--- config.mk ---
export PLATFORM = ihp-sg13g2
export DESIGN_NAME = keypad_scanner
export DESIGN_NICKNAME = d
export VERILOG_FILES = /design/src/rtl/keypad_pkg.sv /design/src/rtl/scan_tick_gen.sv /design/src/rtl/keypad_scanner.sv
export SDC_FILE = /design/constraint.sdc
export NUM_CORES = 1
export LEC_CHECK = 0
export BUFFER_PORTS_ARGS = -buffer_cell sg13g2_buf_4
export CORE_MARGIN = 20
export CORE_UTILIZATION = 30
export CTS_BUF_LIST = sg13g2_buf_8
export CTS_CLUSTER_DIAMETER = 150
export CTS_CLUSTER_SIZE = 5
export DETAILED_ROUTE_END_ITERATION = 10
export GPL_TIMING_DRIVEN = 0
export SLEW_MARGIN = 30
export SYNTH_ARGS = -nofsm -noshare
export SYNTH_HDL_FRONTEND = slang
export SYNTH_HIERARCHICAL = 1
export SYNTH_SLANG_ARGS = --single-unit
--- constraint.sdc ---
create_clock -name clock -period 1.84 [get_ports clock]
set_input_delay 0.092 -clock clock [delete_from_list [all_inputs] [get_ports clock]]
set_output_delay 0.092 -clock clock [all_outputs]
set_load 0.005 [all_outputs]
--- src/rtl/keypad_pkg.sv ---
// Shared types and constants for the 4x4 matrix keypad scanner.
package keypad_pkg;

    localparam int NUM_ROWS = 4;
    localparam int NUM_COLS = 4;

    typedef enum logic [1:0] {
        ST_SCAN,
        ST_DEBOUNCE,
        ST_PRESSED,
        ST_RELEASE
    } state_e;

    localparam logic [3:0] COL0     = 4'b1110;
    localparam logic [3:0] COL1     = 4'b1101;
    localparam logic [3:0] COL2     = 4'b1011;
    localparam logic [3:0] COL3     = 4'b0111;
    localparam logic [3:0] COL_IDLE = 4'b1111;

    // Lowest-numbered active-low row wins when several rows read low.
    function automatic logic [1:0] first_low(input logic [3:0] r);
        if (!r[0]) return 2'd0;
        else if (!r[1]) return 2'd1;
        else if (!r[2]) return 2'd2;
        return 2'd3;
    endfunction

    function automatic logic [3:0] col_drive(input logic [1:0] idx);
        case (idx)
            2'd0:    return COL0;
            2'd1:    return COL1;
            2'd2:    return COL2;
            default: return COL3;
        endcase
    endfunction

endpackage

--- src/rtl/scan_tick_gen.sv ---
// Resettable, enable-gated prescaler: one-cycle tick at the terminal count of 0..SCAN_TICKS-1.
module scan_tick_gen #(
    parameter int SCAN_TICKS = 16384
) (
    input  logic clock,
    input  logic reset_n,
    input  logic enable,
    output logic tick
);

    localparam int CW = (SCAN_TICKS > 1) ? $clog2(SCAN_TICKS) : 1;
    localparam logic [CW-1:0] TERM = CW'(SCAN_TICKS - 1);

    logic [CW-1:0] cnt_q, cnt_d;

    always_comb begin
        cnt_d = cnt_q;
        if (!enable)
            cnt_d = '0;
        else if (cnt_q == TERM)
            cnt_d = '0;
        else
            cnt_d = cnt_q + 1'b1;
    end

    always_ff @(posedge clock or negedge reset_n) begin
        if (!reset_n)
            cnt_q <= '0;
        else
            cnt_q <= cnt_d;
    end

    // Gating with enable lets a same-cycle disable suppress the tick.
    assign tick = enable && (cnt_q == TERM);

endmodule

--- src/rtl/keypad_scanner.sv ---
// 4x4 keypad scanner: rotates an active-low column, debounces press and release, one code per press.
module keypad_scanner
    import keypad_pkg::*;
#(
    parameter int SCAN_TICKS = 16384,
    parameter int DEBOUNCE   = 4
) (
    input  logic                clock,
    input  logic                reset_n,
    input  logic                enable,
    input  logic [NUM_ROWS-1:0] row,
    output logic [NUM_COLS-1:0] col,
    output logic [3:0]          key_code,
    output logic                key_valid,
    output logic                key_down
);

    localparam logic [3:0] DB_MAX = 4'(DEBOUNCE);

    logic [3:0] row_meta_q, row_s_q;
    logic       tick;
    state_e     state_q, state_d;
    logic [1:0] col_idx_q, col_idx_d;
    logic       idle_q, idle_d;
    logic [1:0] row_idx_q, row_idx_d;
    logic [3:0] db_cnt_q, db_cnt_d;
    logic [3:0] code_q, code_d;
    logic       valid_q, valid_d;
    logic       down_q, down_d;
    logic       cand;
    logic [3:0] db_inc;

    scan_tick_gen #(.SCAN_TICKS(SCAN_TICKS)) u_tick (
        .clock   (clock),
        .reset_n (reset_n),
        .enable  (enable),
        .tick    (tick)
    );

    always_ff @(posedge clock or negedge reset_n) begin
        if (!reset_n) begin
            row_meta_q <= 4'hF;
            row_s_q    <= 4'hF;
        end else begin
            row_meta_q <= row;
            row_s_q    <= row_meta_q;
        end
    end

    // Only the latched candidate row is watched once a press is in progress.
    assign cand   = row_s_q[row_idx_q];
    assign db_inc = db_cnt_q + 4'd1;

    always_comb begin
        state_d   = state_q;
        col_idx_d = col_idx_q;
        idle_d    = idle_q;
        row_idx_d = row_idx_q;
        db_cnt_d  = db_cnt_q;
        code_d    = code_q;
        valid_d   = 1'b0;
        down_d    = down_q;
        if (!enable) begin
            state_d   = ST_SCAN;
            col_idx_d = 2'd0;
            idle_d    = 1'b1;
            db_cnt_d  = 4'd0;
            down_d    = 1'b0;
        end else begin
            idle_d = 1'b0;
            if (tick) begin
                case (state_q)
                    ST_SCAN: begin
                        if (row_s_q == 4'hF) begin
                            col_idx_d = col_idx_q + 2'd1;
                        end else begin
                            row_idx_d = first_low(row_s_q);
                            db_cnt_d  = 4'd1;
                            state_d   = ST_DEBOUNCE;
                        end
                    end
                    ST_DEBOUNCE: begin
                        if (!cand) begin
                            db_cnt_d = db_inc;
                            if (db_inc == DB_MAX) begin
                                code_d  = {row_idx_q, col_idx_q};
                                valid_d = 1'b1;
                                down_d  = 1'b1;
                                state_d = ST_PRESSED;
                            end
                        end else begin
                            state_d   = ST_SCAN;
                            col_idx_d = col_idx_q + 2'd1;
                        end
                    end
                    ST_PRESSED: begin
                        if (cand) begin
                            db_cnt_d = 4'd1;
                            state_d  = ST_RELEASE;
                        end
                    end
                    ST_RELEASE: begin
                        if (cand) begin
                            db_cnt_d = db_inc;
                            if (db_inc == DB_MAX) begin
                                down_d    = 1'b0;
                                state_d   = ST_SCAN;
                                col_idx_d = col_idx_q + 2'd1;
                            end
                        end else begin
                            state_d = ST_PRESSED;
                        end
                    end
                    default: state_d = ST_SCAN;
                endcase
            end
        end
    end

    always_ff @(posedge clock or negedge reset_n) begin
        if (!reset_n) begin
            state_q   <= ST_SCAN;
            col_idx_q <= 2'd0;
            idle_q    <= 1'b0;
            row_idx_q <= 2'd0;
            db_cnt_q  <= 4'd0;
            code_q    <= 4'd0;
            valid_q   <= 1'b0;
            down_q    <= 1'b0;
        end else begin
            state_q   <= state_d;
            col_idx_q <= col_idx_d;
            idle_q    <= idle_d;
            row_idx_q <= row_idx_d;
            db_cnt_q  <= db_cnt_d;
            code_q    <= code_d;
            valid_q   <= valid_d;
            down_q    <= down_d;
        end
    end

    assign col       = idle_q ? COL_IDLE : col_drive(col_idx_q);
    assign key_code  = code_q;
    assign key_valid = valid_q;
    assign key_down  = down_q;

endmodule
# == After elaboration in Yosys (flattened, before gate mapping) ==
# Cells that the tools add are included.
# Widths: inputs -> output; s select.
# totals
reg_bits,39
inputBits,7
word_cells,100
# classes
n_addsub,3
order_cmp,1
n_eq_ne,21
mux,53
bitwise,2
reduce_logical,9
# ops
op,n
$mux 2,18
$mux 14,2
$mux 4,7
$ne 3x3->1 const B,8
$mux 1,20
$pmux 4 s4,1
$reduce_and 5->1,3
$add 14x1->14 const B,1
$eq 14x14->1 const B,1
$pmux 4 s3,1
$reduce_and 6->1,2
$ne 4x4->1 const B,2
$pmux 2 s4,1
$eq 2x2->1 const B,3
$pmux 2 s3,1
$add 4x1->4 const B,1
$eq 2x1->1 const B,2
$eq 4x3->1 const B,1
$eq 4x4->1 const B,1
$logic_not 2->1,2
$ne 4x1->1 const B,1
$reduce_and 4->1,1
$lt 2x3->1 const B,1
$ne 3x1->1 const B,1
6 further kinds,7

# == Depth between registers and ports, before layout ==
# Gate-level depths: netlist of run 1.
# depth
word_depth,8
ltp_mapped,10
ltp_nobuf,8

# == Modules after synthesis ==
# The synthesis of run 1 kept the hierarchy.
# modules_own_cells
module,instances,cells_each,area_per_inst_um2
keypad_scanner,1,120,2166.4
scan_tick_gen,1,72,1262.8

# == Least setup slack after synthesis of run 1 ==
# Ideal clock, no wire load.
# synth_path
kind,register to register
startpoint,register u_tick.cnt_q[0]
endpoint,register db_cnt_q[0]
setup_ns,0.130
arrival_time_ns,1.366
required_time_ns,1.710
setup_slack_ns,0.344
stages_incl_launch_ff,11
path_cell_list,dfrbpq_1 -> nand4_1 -> buf_1 -> nor3_1 -> and3_1 -> buf_4 -> nor2b_1 -> o21ai_1 -> nor3_1 -> nor3_1 -> nor3_1
# synth_between
elab_chain_len,4
# synth_lines
element,line_no,rtl
"start, declared",scan_tick_gen.sv:14,"logic [CW-1:0] cnt_q, cnt_d;"
"start signal, assigned",scan_tick_gen.sv:30,cnt_q <= cnt_d;
$eq 14x14->1,scan_tick_gen.sv:34,assign tick = enable && (cnt_q == TERM);
$logic_and 1x1->1,scan_tick_gen.sv:34,
net tick,keypad_scanner.sv:21,logic tick;
$ne 2x1->1 (no line),n/a,
$reduce_and 5->1 (no line),n/a,
"end signal, assigned",keypad_scanner.sv:135,db_cnt_q <= db_cnt_d;
"end, declared",keypad_scanner.sv:26,"logic [3:0] db_cnt_q, db_cnt_d;"
# The timed path passes the listed nets, and every way through them passes these cells.
# A chain may end at the register's enable or synchronous reset.

# == Worst setup path after layout of run 1 ==
# layout_path
startpoint,register u_tick.cnt_q[0]
endpoint,register db_cnt_q[2]
# Same word-level chain as after synthesis.

==> results.json, run 1 <==
{
  "outcome": "complete, no violations",
  "totalWireLength_um": 5161,
  "drive_gt1_share_pct": 16.31,
  "rsz0062_at_grt": "false",
  "syn_avg_cell_area_um2": 17.86,
  "ys_types": 27,
  "yosysTopAreaCellShare_pct": 55.71,
  "ys_seq_elements": 39,
  "path_buf_inv": 4,
  "clk_latency_ns": 0.17,
  "io_pins": 17,
  "tightest_slew_ns": 0.2741,
  "grt_usage_pct": 3.569,
  "layout.nets": 241,
  "yosys.cell_count.top_type": "dfrbpq_1",
  "ys_top_cells_by_count": "39 x dfrbpq_1, 19 x nor2_1, 18 x inv_1",
  "die_w_um": 146.9,
  "cp.required_ns": 1.88,
  "drtIter0Drc": 100,
  "hold_violations": 0,
  "crit_type": "reg2reg",
  "hold_buffers": 0,
  "synthFlopType": "dfrbpq_1",
  "max-slew-margin-rel_pct": 89.07,
  "fin_hold_ws_ns": 0.04119,
  "io_buffers": 16,
  "tap_cells": 0,
  "synth_area_mm2": 0.003429,
  "cts.path.max_buffers": 2,
  "dp.final_hpwl_um": 3816,
  "cts_made_buffers": 9,
  "wire_per_inst_um": 22.15,
  "hold_class": "in2reg",
  "vias": 1420,
  "gp_congestion": 0.4775,
  "syn_nets": 199,
  "row_count": 27,
  "power_leakage_uw": 0.4501,
  "reg2reg_slack_ns": 0.17,
  "antenna_found_initial": 0,
  "coreArea_mm2": 0.01088,
  "ant_nets": 0,
  "finalCoreUtilization_pct": 37.05,
  "start_util_pct": 31.53,
  "viasPerCell": 6.094,
  "path_max_fanout": 8,
  "dieArea_mm2": 0.02158,
  "drv_fanout": 0,
  "worstPathArrival_ns": 1.71,
  "cts.sinks": 39,
  "crit_slowest_cell": "dfrbpq_2",
  "start_kind": "register",
  "yosys-top-cells-area": "dfrbpq_1 56%, mux2_1 7.4%, nor2_1 4.0%",
  "reg2reg_from": "u_tick/cnt_q[0]",
  "endpoint": "db_cnt_q[2]",
  "cp.depth": 12,
  "cts_tree": "built",
  "cts-root-buf": "buf_8",
  "finalCriticalPeriod_ns": 1.667,
  "die_h_um": 146.9,
  "skew_ns": 0.003027,
  "total_power_uw": 1780,
  "ys_warn_count": 4,
  "path_delay_family": "simple AND/OR/NAND/NOR gates",
  "crit-reg2reg-capture": "db_cnt_q[2]",
  "drcViolationCount": 0,
  "grt_max_degree": 9,
  "path_clk_slew_ns": 0.03,
  "synthesis.instances": 192,
  "syn2layout_area_growth_pct": 17.51,
  "cp_cell_sequence": "nand4_1 > buf_2 > buf_4 > nor3_2 > and3_1 > buf_4 > buf_4 > nor2b_1 > o21ai_1 > or3_1 > nand4_1 > nand3_1",
  "num_antenna_cells": 0,
  "fmax_mhz": 600.0,
  "vdd_ir_drop_max_v": 0.004794,
  "grt_pass1_wl_um": 8460,
  "end_kind": "register",
  "worstSetupStartpoint": "u_tick/cnt_q[0]",
  "max-cap-violations": 0,
  "synth-seq-area-share_pct": 55.71,
  "grt-ovfl-total": 0,
  "r2r_cells": 12,
  "slew_violations": 0,
  "min_period_over_period_pct": 90.58,
  "grt_pass1_vias": 1434,
  "synth_top_cell_by_area": "dfrbpq_1",
  "dr.pass1.iters": 4,
  "powerDensity_mw_per_mm2": 441.7,
  "finalSetupTns_ns": 0,
  "cts_max_level": 3,
  "cp_common_cell": "buf_4",
  "finalSetupViolations": 0,
  "max_stage_delay_ns": 0.21
}
worst min path at each step:
stage	to	slack, ns	cells after the start	from
global placement	row_s_q[0]	0.18	0	row_meta_q[0]
detailed placement	row_s_q[2]	0.18	0	row_meta_q[2]
global route	row_meta_q[1]	0.02	2	row[1]
CTS	row_meta_q[1]	0.03	2	row[1]
finish	row_meta_q[1]	0.04	2	row[1]
floorplan	row_meta_q[0]	0.14	1	row[0]
stage by stage:
| stage | setup slack [ns] | instances | cell area, um^2 |
|---|---|---|---|
| 2_1_floorplan | 0.3444 | 192 | 3429 |
| 3_3_place_gp | 0.07757 | 208 | 3661 |
| 3_5_place_dp | -0.08711 | 219 | 3741 |
| 4_1_cts | 0.007779 | 229 | 3975 |
| 5_1_grt | 0.009160 | 233 | 4030 |
| 6_report | 0.1733 | 233 | 4030 |
metal layers:
metal	global-route usage [%]	part of all wire (%)	routed length (um)	vias to the layer above
Metal5	0.01650	0	0	-
Metal4	0.04297	2.1	110	0
Metal3	5.774	45	2336	28
Metal2	8.810	53	2714	609
Metal1	-	-	-	783
timing repair:
item,in CTS,in global routing
pin swaps,0,5
setup buffers,0,4
gates resized for setup,3,6
endpoints found under the setup margin,9,13
final cells by class:
type / instances / area [um^2]
clock inverter: 1 / 5.443
fill: 679 / 6846
timing repair buffer: 31 / 362.9
buffer: 6 / 59.88
multi-input combinational: 129 / 1377
sequential: 39 / 1914
inverter: 18 / 97.98
clock buffer: 9 / 212.3
layout by cell type, fill, tap and decap left out, types with 3 or more instances in the layout:
| cell type | synthesis | routed |
|---|---|---|
| dfrbpq_1 | 39 | 37 |
| buf_4 | 2 | 21 |
| inv_1 | 18 | 19 |
| nor2_1 | 19 | 19 |
| buf_1 | 4 | 15 |
| mux2_1 | 14 | 14 |
| nand2_1 | 11 | 11 |
| nand4_1 | 11 | 11 |
| o21ai_1 | 11 | 11 |
| a21oi_1 | 10 | 10 |
| nor3_1 | 11 | 9 |
| buf_8 | 0 | 9 |
| nand3_1 | 8 | 8 |
| nand2b_1 | 6 | 6 |
| and2_1 | 5 | 5 |
| nor4_1 | 3 | 3 |
| and3_1 | 3 | 3 |
flip-flops by register name, indices dropped and copies added (netlist names):
name / flops
col_idx_q: 2
db_cnt_q: 4
idle_q: 1
key_code: 4
key_down: 1
key_valid: 1
row_idx_q: 2
row_meta_q: 4
row_s_q: 4
state_q: 2
u_tick/cnt_q: 14
logic make-up after synthesis:
family	Yosys count	synth area share (%)
compound gates	22	5.926
xor+xnor	4	1.693
buf+inv	24	4.550
flops	39	55.71
mux	15	8.519
simple gates	88	23.60
report_power, final:
| part | switching (uW) | total (uW) | internal [uW] |
|---|---|---|---|
| combinational | 28.2 | 48.4 | 20.2 |
| sequential | 7.80 | 1170 | 1160 |
| clock | 204 | 564 | 360 |
No activity file was read; power rests on OpenSTA's default activity.
==> inputs of run 2 (changes only) <==
--- a/config.mk
+++ b/config.mk
@@ -5,6 +5,7 @@
 export SDC_FILE = /design/constraint.sdc
 export NUM_CORES = 1
 export LEC_CHECK = 0
+export ABC_AREA = 1
 export BUFFER_PORTS_ARGS = -buffer_cell sg13g2_buf_4
 export CORE_MARGIN = 20
 export CORE_UTILIZATION = 30
==> results.json, run 2 <==
{
  "ys_warn_count": 4,
  "yosys-top-cells-area": "dfrbpq_1 56%, nand2_1 9.4%, nor2_1 7.2%",
  "cp.required_ns": 1.88,
  "mostFrequentLayoutCells": "43 x nand2_1, 41 x buf_1, 35 x dfrbpq_1",
  "io_pins": 17,
  "ant_nets": 0,
  "vias": 1678,
  "yosys.cell_count.top_type": "nand2_1",
  "muxShareOfSynthArea_pct": 0,
  "final_common_cell": "nand2_1",
  "outcome": "complete, no violations",
  "viasPerCell": 5.707,
  "drv_fanout": 0,
  "syn_nets": 232,
  "die_h_um": 146.7,
  "layout.nets": 302,
  "endpoint": "key_code[2]",
  "hp-start": "row[2]",
  "crit_type": "reg2reg",
  "antenna_found_initial": 0,
  "synth-compound-area-share_pct": 4.729,
  "synthSimpleGateAreaFrac_pct": 33.63,
  "wl_metal3_um": 2557,
  "tightest_slew_ns": 0.2477,
  "synth_top_cell_by_area": "dfrbpq_1",
  "synthesis.instances": 225,
  "cts_tree": "built",
  "total_power_uw": 2050,
  "skew_ns": 0.003723,
  "row_count": 27,
  "start_kind": "register",
  "yosysTopAreaCellShare_pct": 55.95,
  "ys_types": 21,
  "reg2reg_slack_ns": 0.11,
  "dp.final_hpwl_um": 3841,
  "dieArea_mm2": 0.02152,
  "cts-root-buf": "buf_8",
  "powerDensity_mw_per_mm2": 481.5,
  "rsz0062_at_grt": "true",
  "num_antenna_cells": 0,
  "drcViolationCount": 0,
  "yosys.area_share.xor_xnor_pct": 0,
  "fmax_mhz": 578.0,
  "synth_area_mm2": 0.003415,
  "synth_comb_area_leader": "simple AND/OR/NAND/NOR gates",
  "min_period_over_period_pct": 94.03,
  "regMostFlops": "u_tick/cnt_q",
  "grt-ovfl-total": 0,
  "ys_top_cells_by_count": "44 x nand2_1, 39 x dfrbpq_1, 34 x nor2_1",
  "clk_latency_ns": 0.17,
  "finalCriticalPeriod_ns": 1.730,
  "end_kind": "register",
  "cts.path.max_buffers": 2,
  "hold_violations": 0,
  "totalWireLength_um": 5974,
  "preCtsSetupSlack_ns": -0.2470,
  "die_w_um": 146.7,
  "metal2Wirelength_um": 3200,
  "coreArea_mm2": 0.01083,
  "grt_usage_pct": 3.918,
  "fin_hold_ws_ns": 0.04204,
  "cts_max_level": 3,
  "hold_class": "in2reg",
  "cts_made_buffers": 9,
  "gp_congestion": 0.4913,
  "wl_metal4_um": 217,
  "drive_gt1_share_pct": 21.43,
  "drtIter0Drc": 83,
  "grt_pass1_wl_um": 9468,
  "crit-reg2reg-capture": "key_code[2]",
  "worstPathArrival_ns": 1.77,
  "nFillCells": 698,
  "ys_seq_elements": 39,
  "grt_pass1_vias": 1637,
  "syn_avg_cell_area_um2": 15.18,
  "wire_per_inst_um": 20.32,
  "path_max_fanout": 8,
  "synthFlopType": "dfrbpq_1",
  "max-slew-margin-rel_pct": 90.12,
  "r2r_cells": 13,
  "dr.pass1.iters": 4,
  "vdd_ir_drop_max_v": 0.007332,
  "synth-seq-area-share_pct": 55.95,
  "tap_cells": 0,
  "cts.sinks": 39,
  "fin_ws_ns": 0.1099,
  "syn2layout_area_growth_pct": 24.71,
  "slew_violations": 0,
  "power_leakage_uw": 0.4274,
  "path_clk_slew_ns": 0.03,
  "largest_register_ffs": 14,
  "start_util_pct": 31.54,
  "worstSetupStartpoint": "u_tick/cnt_q[0]",
  "io_buffers": 16,
  "finalSetupViolations": 0,
  "reg2reg_from": "u_tick/cnt_q[0]",
  "grt_max_degree": 9,
  "max-cap-violations": 0
}
[run 2: cell types whose count changed after synthesis, moves of 6 or more]
cell / change
mux2_1: -14
nor3_1: +7
nand2_1: +33
nand2b_1: -6
nand4_1: -10
nand3_1: +13
inv_1: +10
nor2_1: +15
[run 2: report_power, final]
group,total [uW],internal [uW],switching [uW]
clock,574,360,213
combinational,214,88.9,125
sequential,1260,1220,43.4
total,2050,1670,381
[run 2: logic make-up after synthesis]
kind of cell           Yosys count
AND/OR/NAND/NOR                136
buffers and inverters           33
flip-flops                      39
AO/OA/AOI/OAI                   17
[run 2: repair_timing]
action | 4_1_cts | 5_1_grt
resized for setup | 4 | 18
setup endpoints to repair | 15 | 20
hold buffers | 0 | 0
pin swaps | 7 | 11
setup buffers | 38 | 6
[run 2: layout make-up]
class,instances,area (um^2),share of cell area [%]
timing repair buffer,59,549.8,12.91
clock inverter,1,5.443,0.1278
multi-input combinational,153,1374,32.25
clock buffer,9,212.3,4.985
buffer,2,16.33,0.3835
inverter,31,183.3,4.303
sequential,39,1918,45.04
[run 2: metrics by stage]
stage / instance area (um^2) / std cells / setup TNS, ns / util [%]
floorplan: 3415 / 225 / 0 / -
finish: 4258 / 294 / 0 / 39.33
global placement: 3647 / 241 / -1.590 / 33.69
detailed placement: 3698 / 248 / -2.297 / 34.15
CTS: 4206 / 296 / 0 / 38.85
global route: 4258 / 294 / -0.3638 / 39.33
[run 2: layer usage]
layer / track usage (%) / up-vias / part of all wire [%]
Metal4: 0.2578 / 0 / 3.6
Metal2: 9.712 / 740 / 54
Metal1: - / 896 / -
Metal3: 6.165 / 42 / 43
Metal5: 0 / - / 0
[run 2: how the worst min path moves through the flow]
stage / to / slack [ns] / cells after the start
global route: row_meta_q[2] / 0.03 / 2
detailed placement: row_s_q[1] / 0.18 / 0
global placement: row_s_q[0] / 0.19 / 0
finish: row_meta_q[2] / 0.04 / 2
floorplan: row_meta_q[0] / 0.14 / 1
CTS: row_meta_q[2] / 0.03 / 2
[run 2: critical path, stage by stage (launching register included)]
cell and delay (ns):
dfrbpq_2 0.20, nand2_2 0.07, nor3_2 0.08, buf_2 0.10, nand3_1 0.11, nor3_2 0.10
nand3_1 0.14, nor3_2 0.11, nand3_1 0.13, nor2_2 0.11, buf_2 0.12, nand4_1 0.10
buf_2 0.13, o21ai_1 0.09
==> inputs of run 3 (changes only) <==
--- a/config.mk
+++ b/config.mk
@@ -9,7 +9,6 @@
 export BUFFER_PORTS_ARGS = -buffer_cell sg13g2_buf_4
 export CORE_MARGIN = 20
 export CORE_UTILIZATION = 30
-export CTS_BUF_LIST = sg13g2_buf_8
 export CTS_CLUSTER_DIAMETER = 150
 export CTS_CLUSTER_SIZE = 5
 export DETAILED_ROUTE_END_ITERATION = 10
==> results.json, run 3 (synthesized netlist as in run 2, its figures left out) <==
{
  "start_util_pct": 31.54,
  "cts_made_buffers": 9,
  "path_max_fanout": 3,
  "max-slew-margin-rel_pct": 89.99,
  "viasPerCell": 5.557,
  "fin_ws_ns": 0.08987,
  "min_period_over_period_pct": 95.12,
  "hold_depth": 3,
  "vias": 1667,
  "finalSetupTns_ns": 0,
  "fmax_mhz": 571.4,
  "io_buffers": 16,
  "tap_cells": 0,
  "p_switching_uw": 349.4,
  "io_pins": 17,
  "num_antenna_cells": 0,
  "antenna_found_initial": 0,
  "total_power_uw": 1840,
  "grt-ovfl-total": 0,
  "syn2layout_area_growth_pct": 24.76,
  "cts_max_level": 3,
  "max-cap-violations": 0,
  "largest_register_ffs": 14,
  "dp.final_hpwl_um": 3841,
  "grt_pass1_wl_um": 9453,
  "cp.required_ns": 1.95,
  "drtIter0Drc": 76,
  "regMostFlops": "u_tick/cnt_q",
  "clock_power_share_pct": 19.7,
  "cts-root-buf": "buf_4",
  "outcome": "complete, no violations",
  "ant_nets": 0,
  "row_count": 27,
  "p_sw_share_pct": 18.99,
  "reg2reg_slack_ns": 0.09,
  "die_w_um": 146.7,
  "whs_endpoint": "u_tick/cnt_q[12]",
  "path_clk_slew_ns": 0.04,
  "fin_hold_ws_ns": 0.04647,
  "reg2reg_from": "u_tick/cnt_q[0]",
  "powerDensity_mw_per_mm2": 432.0,
  "hold_class": "in2reg",
  "grt_usage_pct": 3.913,
  "vdd_ir_drop_max_v": 0.006329,
  "coreArea_mm2": 0.01083,
  "cts.sinks": 39,
  "crit_type": "reg2reg",
  "skew_ns": 0.006301,
  "finalSetupViolations": 0,
  "gp_congestion": 0.4913,
  "dr.pass1.iters": 4,
  "drcViolationCount": 0,
  "final_common_cell": "buf_1",
  "combinationalPowerShare_pct": 11.9,
  "hold_violations": 0,
  "layout.nets": 308,
  "grt_max_degree": 9,
  "cts.path.max_buffers": 2,
  "hp-start": "enable",
  "seqPwrFrac_pct": 68.4,
  "crit-reg2reg-capture": "state_q[1]",
  "r2r_cells": 15,
  "clk_latency_ns": 0.23,
  "finalCriticalPeriod_ns": 1.750,
  "dieArea_mm2": 0.02152,
  "die_h_um": 146.7,
  "slew_violations": 0,
  "drive_gt1_share_pct": 20.67,
  "intPower_uw": 1491,
  "end_kind": "register",
  "worstPathArrival_ns": 1.86,
  "totalWireLength_um": 5883,
  "drv_fanout": 0,
  "rsz0062_at_grt": "true",
  "cts_tree": "built",
  "start_kind": "register",
  "grt_pass1_vias": 1637,
  "tightest_slew_ns": 0.2511,
  "wire_per_inst_um": 19.61,
  "preCtsSetupSlack_ns": -0.2470,
  "power_leakage_uw": 0.4263,
  "mostFrequentLayoutCells": "44 x buf_1, 43 x nand2_1, 36 x dfrbpq_1"
}
[run 3: changes by cell type in the layout (fill, tap and decap cells not counted), moves of 3 or more]
| cell | before | now |
|---|---|---|
| buf_4 | 16 | 25 |
| buf_8 | 9 | 0 |
| dlygate4sd3_1 | 0 | 4 |
| buf_1 | 41 | 44 |
[run 3: critical path, cell delays in order, from the launching register on]
cell	delay, ns
dfrbpq_2	0.20
nand2_2	0.07
nor3_2	0.08
buf_2	0.10
nand3_1	0.11
nor3_2	0.10
nand3_1	0.15
nor3_2	0.11
nand3_1	0.13
nor2_2	0.11
nor2_2	0.07
inv_2	0.04
nand3_1	0.14
buf_1	0.11
nor3_2	0.08
nor2_1	0.05
[run 3: cell type report]
cell class	count	area, um^2
clock inverters	1	5.443
multi-input cells	153	1381
fillers	695	6566
clock buffers	9	130.6
inverters	31	183.3
flip-flops and latches	39	1916
plain buffers	2	16.33
repair buffers	65	627.8
[run 3: how the worst max path moves through the flow]
stage | from | end | depth (start not counted)
finish | u_tick/cnt_q[0] | state_q[1] | 15
detailed placement | u_tick/cnt_q[0] | db_cnt_q[1] | 14
floorplan | u_tick/cnt_q[0] | db_cnt_q[0] | 14
global route | u_tick/cnt_q[0] | state_q[1] | 15
CTS | u_tick/cnt_q[0] | u_tick/cnt_q[7] | 22
global placement | u_tick/cnt_q[0] | key_down | 14
[run 3: timing repair]
action                                  4_1_cts  5_1_grt
hold buffers                                  4        0
setup buffers                                39        7
endpoints found under the setup margin       15       20
resized for setup                             4       17
pin swaps                                     8       10
hold endpoints to repair                      4        0
[run 3: power by group through the flow]
stage	combinational (uW)	sequential, uW	clock [uW]
2_1_floorplan	124	1260	0
3_3_place_gp	193	1270	0
3_5_place_dp	198	1270	0
4_1_cts	207	1260	372
5_1_grt	244	1270	406
6_report	220	1260	362
[run 3: through the flow]
| step | cell area (um^2) | cells | utilization (%) |
|---|---|---|---|
| final | 4260 | 300 | 39.35 |
| after global routing | 4260 | 300 | 39.35 |
| after CTS | 4197 | 301 | 38.76 |
| after detailed placement | 3698 | 248 | 34.15 |
| after global placement | 3647 | 241 | 33.69 |
| after floorplan | 3415 | 225 | - |
[run 3: per-layer routing]
layer	global-route usage, %	vias to the layer above	wire length (um)
Metal4	0	0	225
Metal2	9.669	719	3097
Metal1	-	903	-
Metal5	0	-	0
Metal3	6.376	45	2560
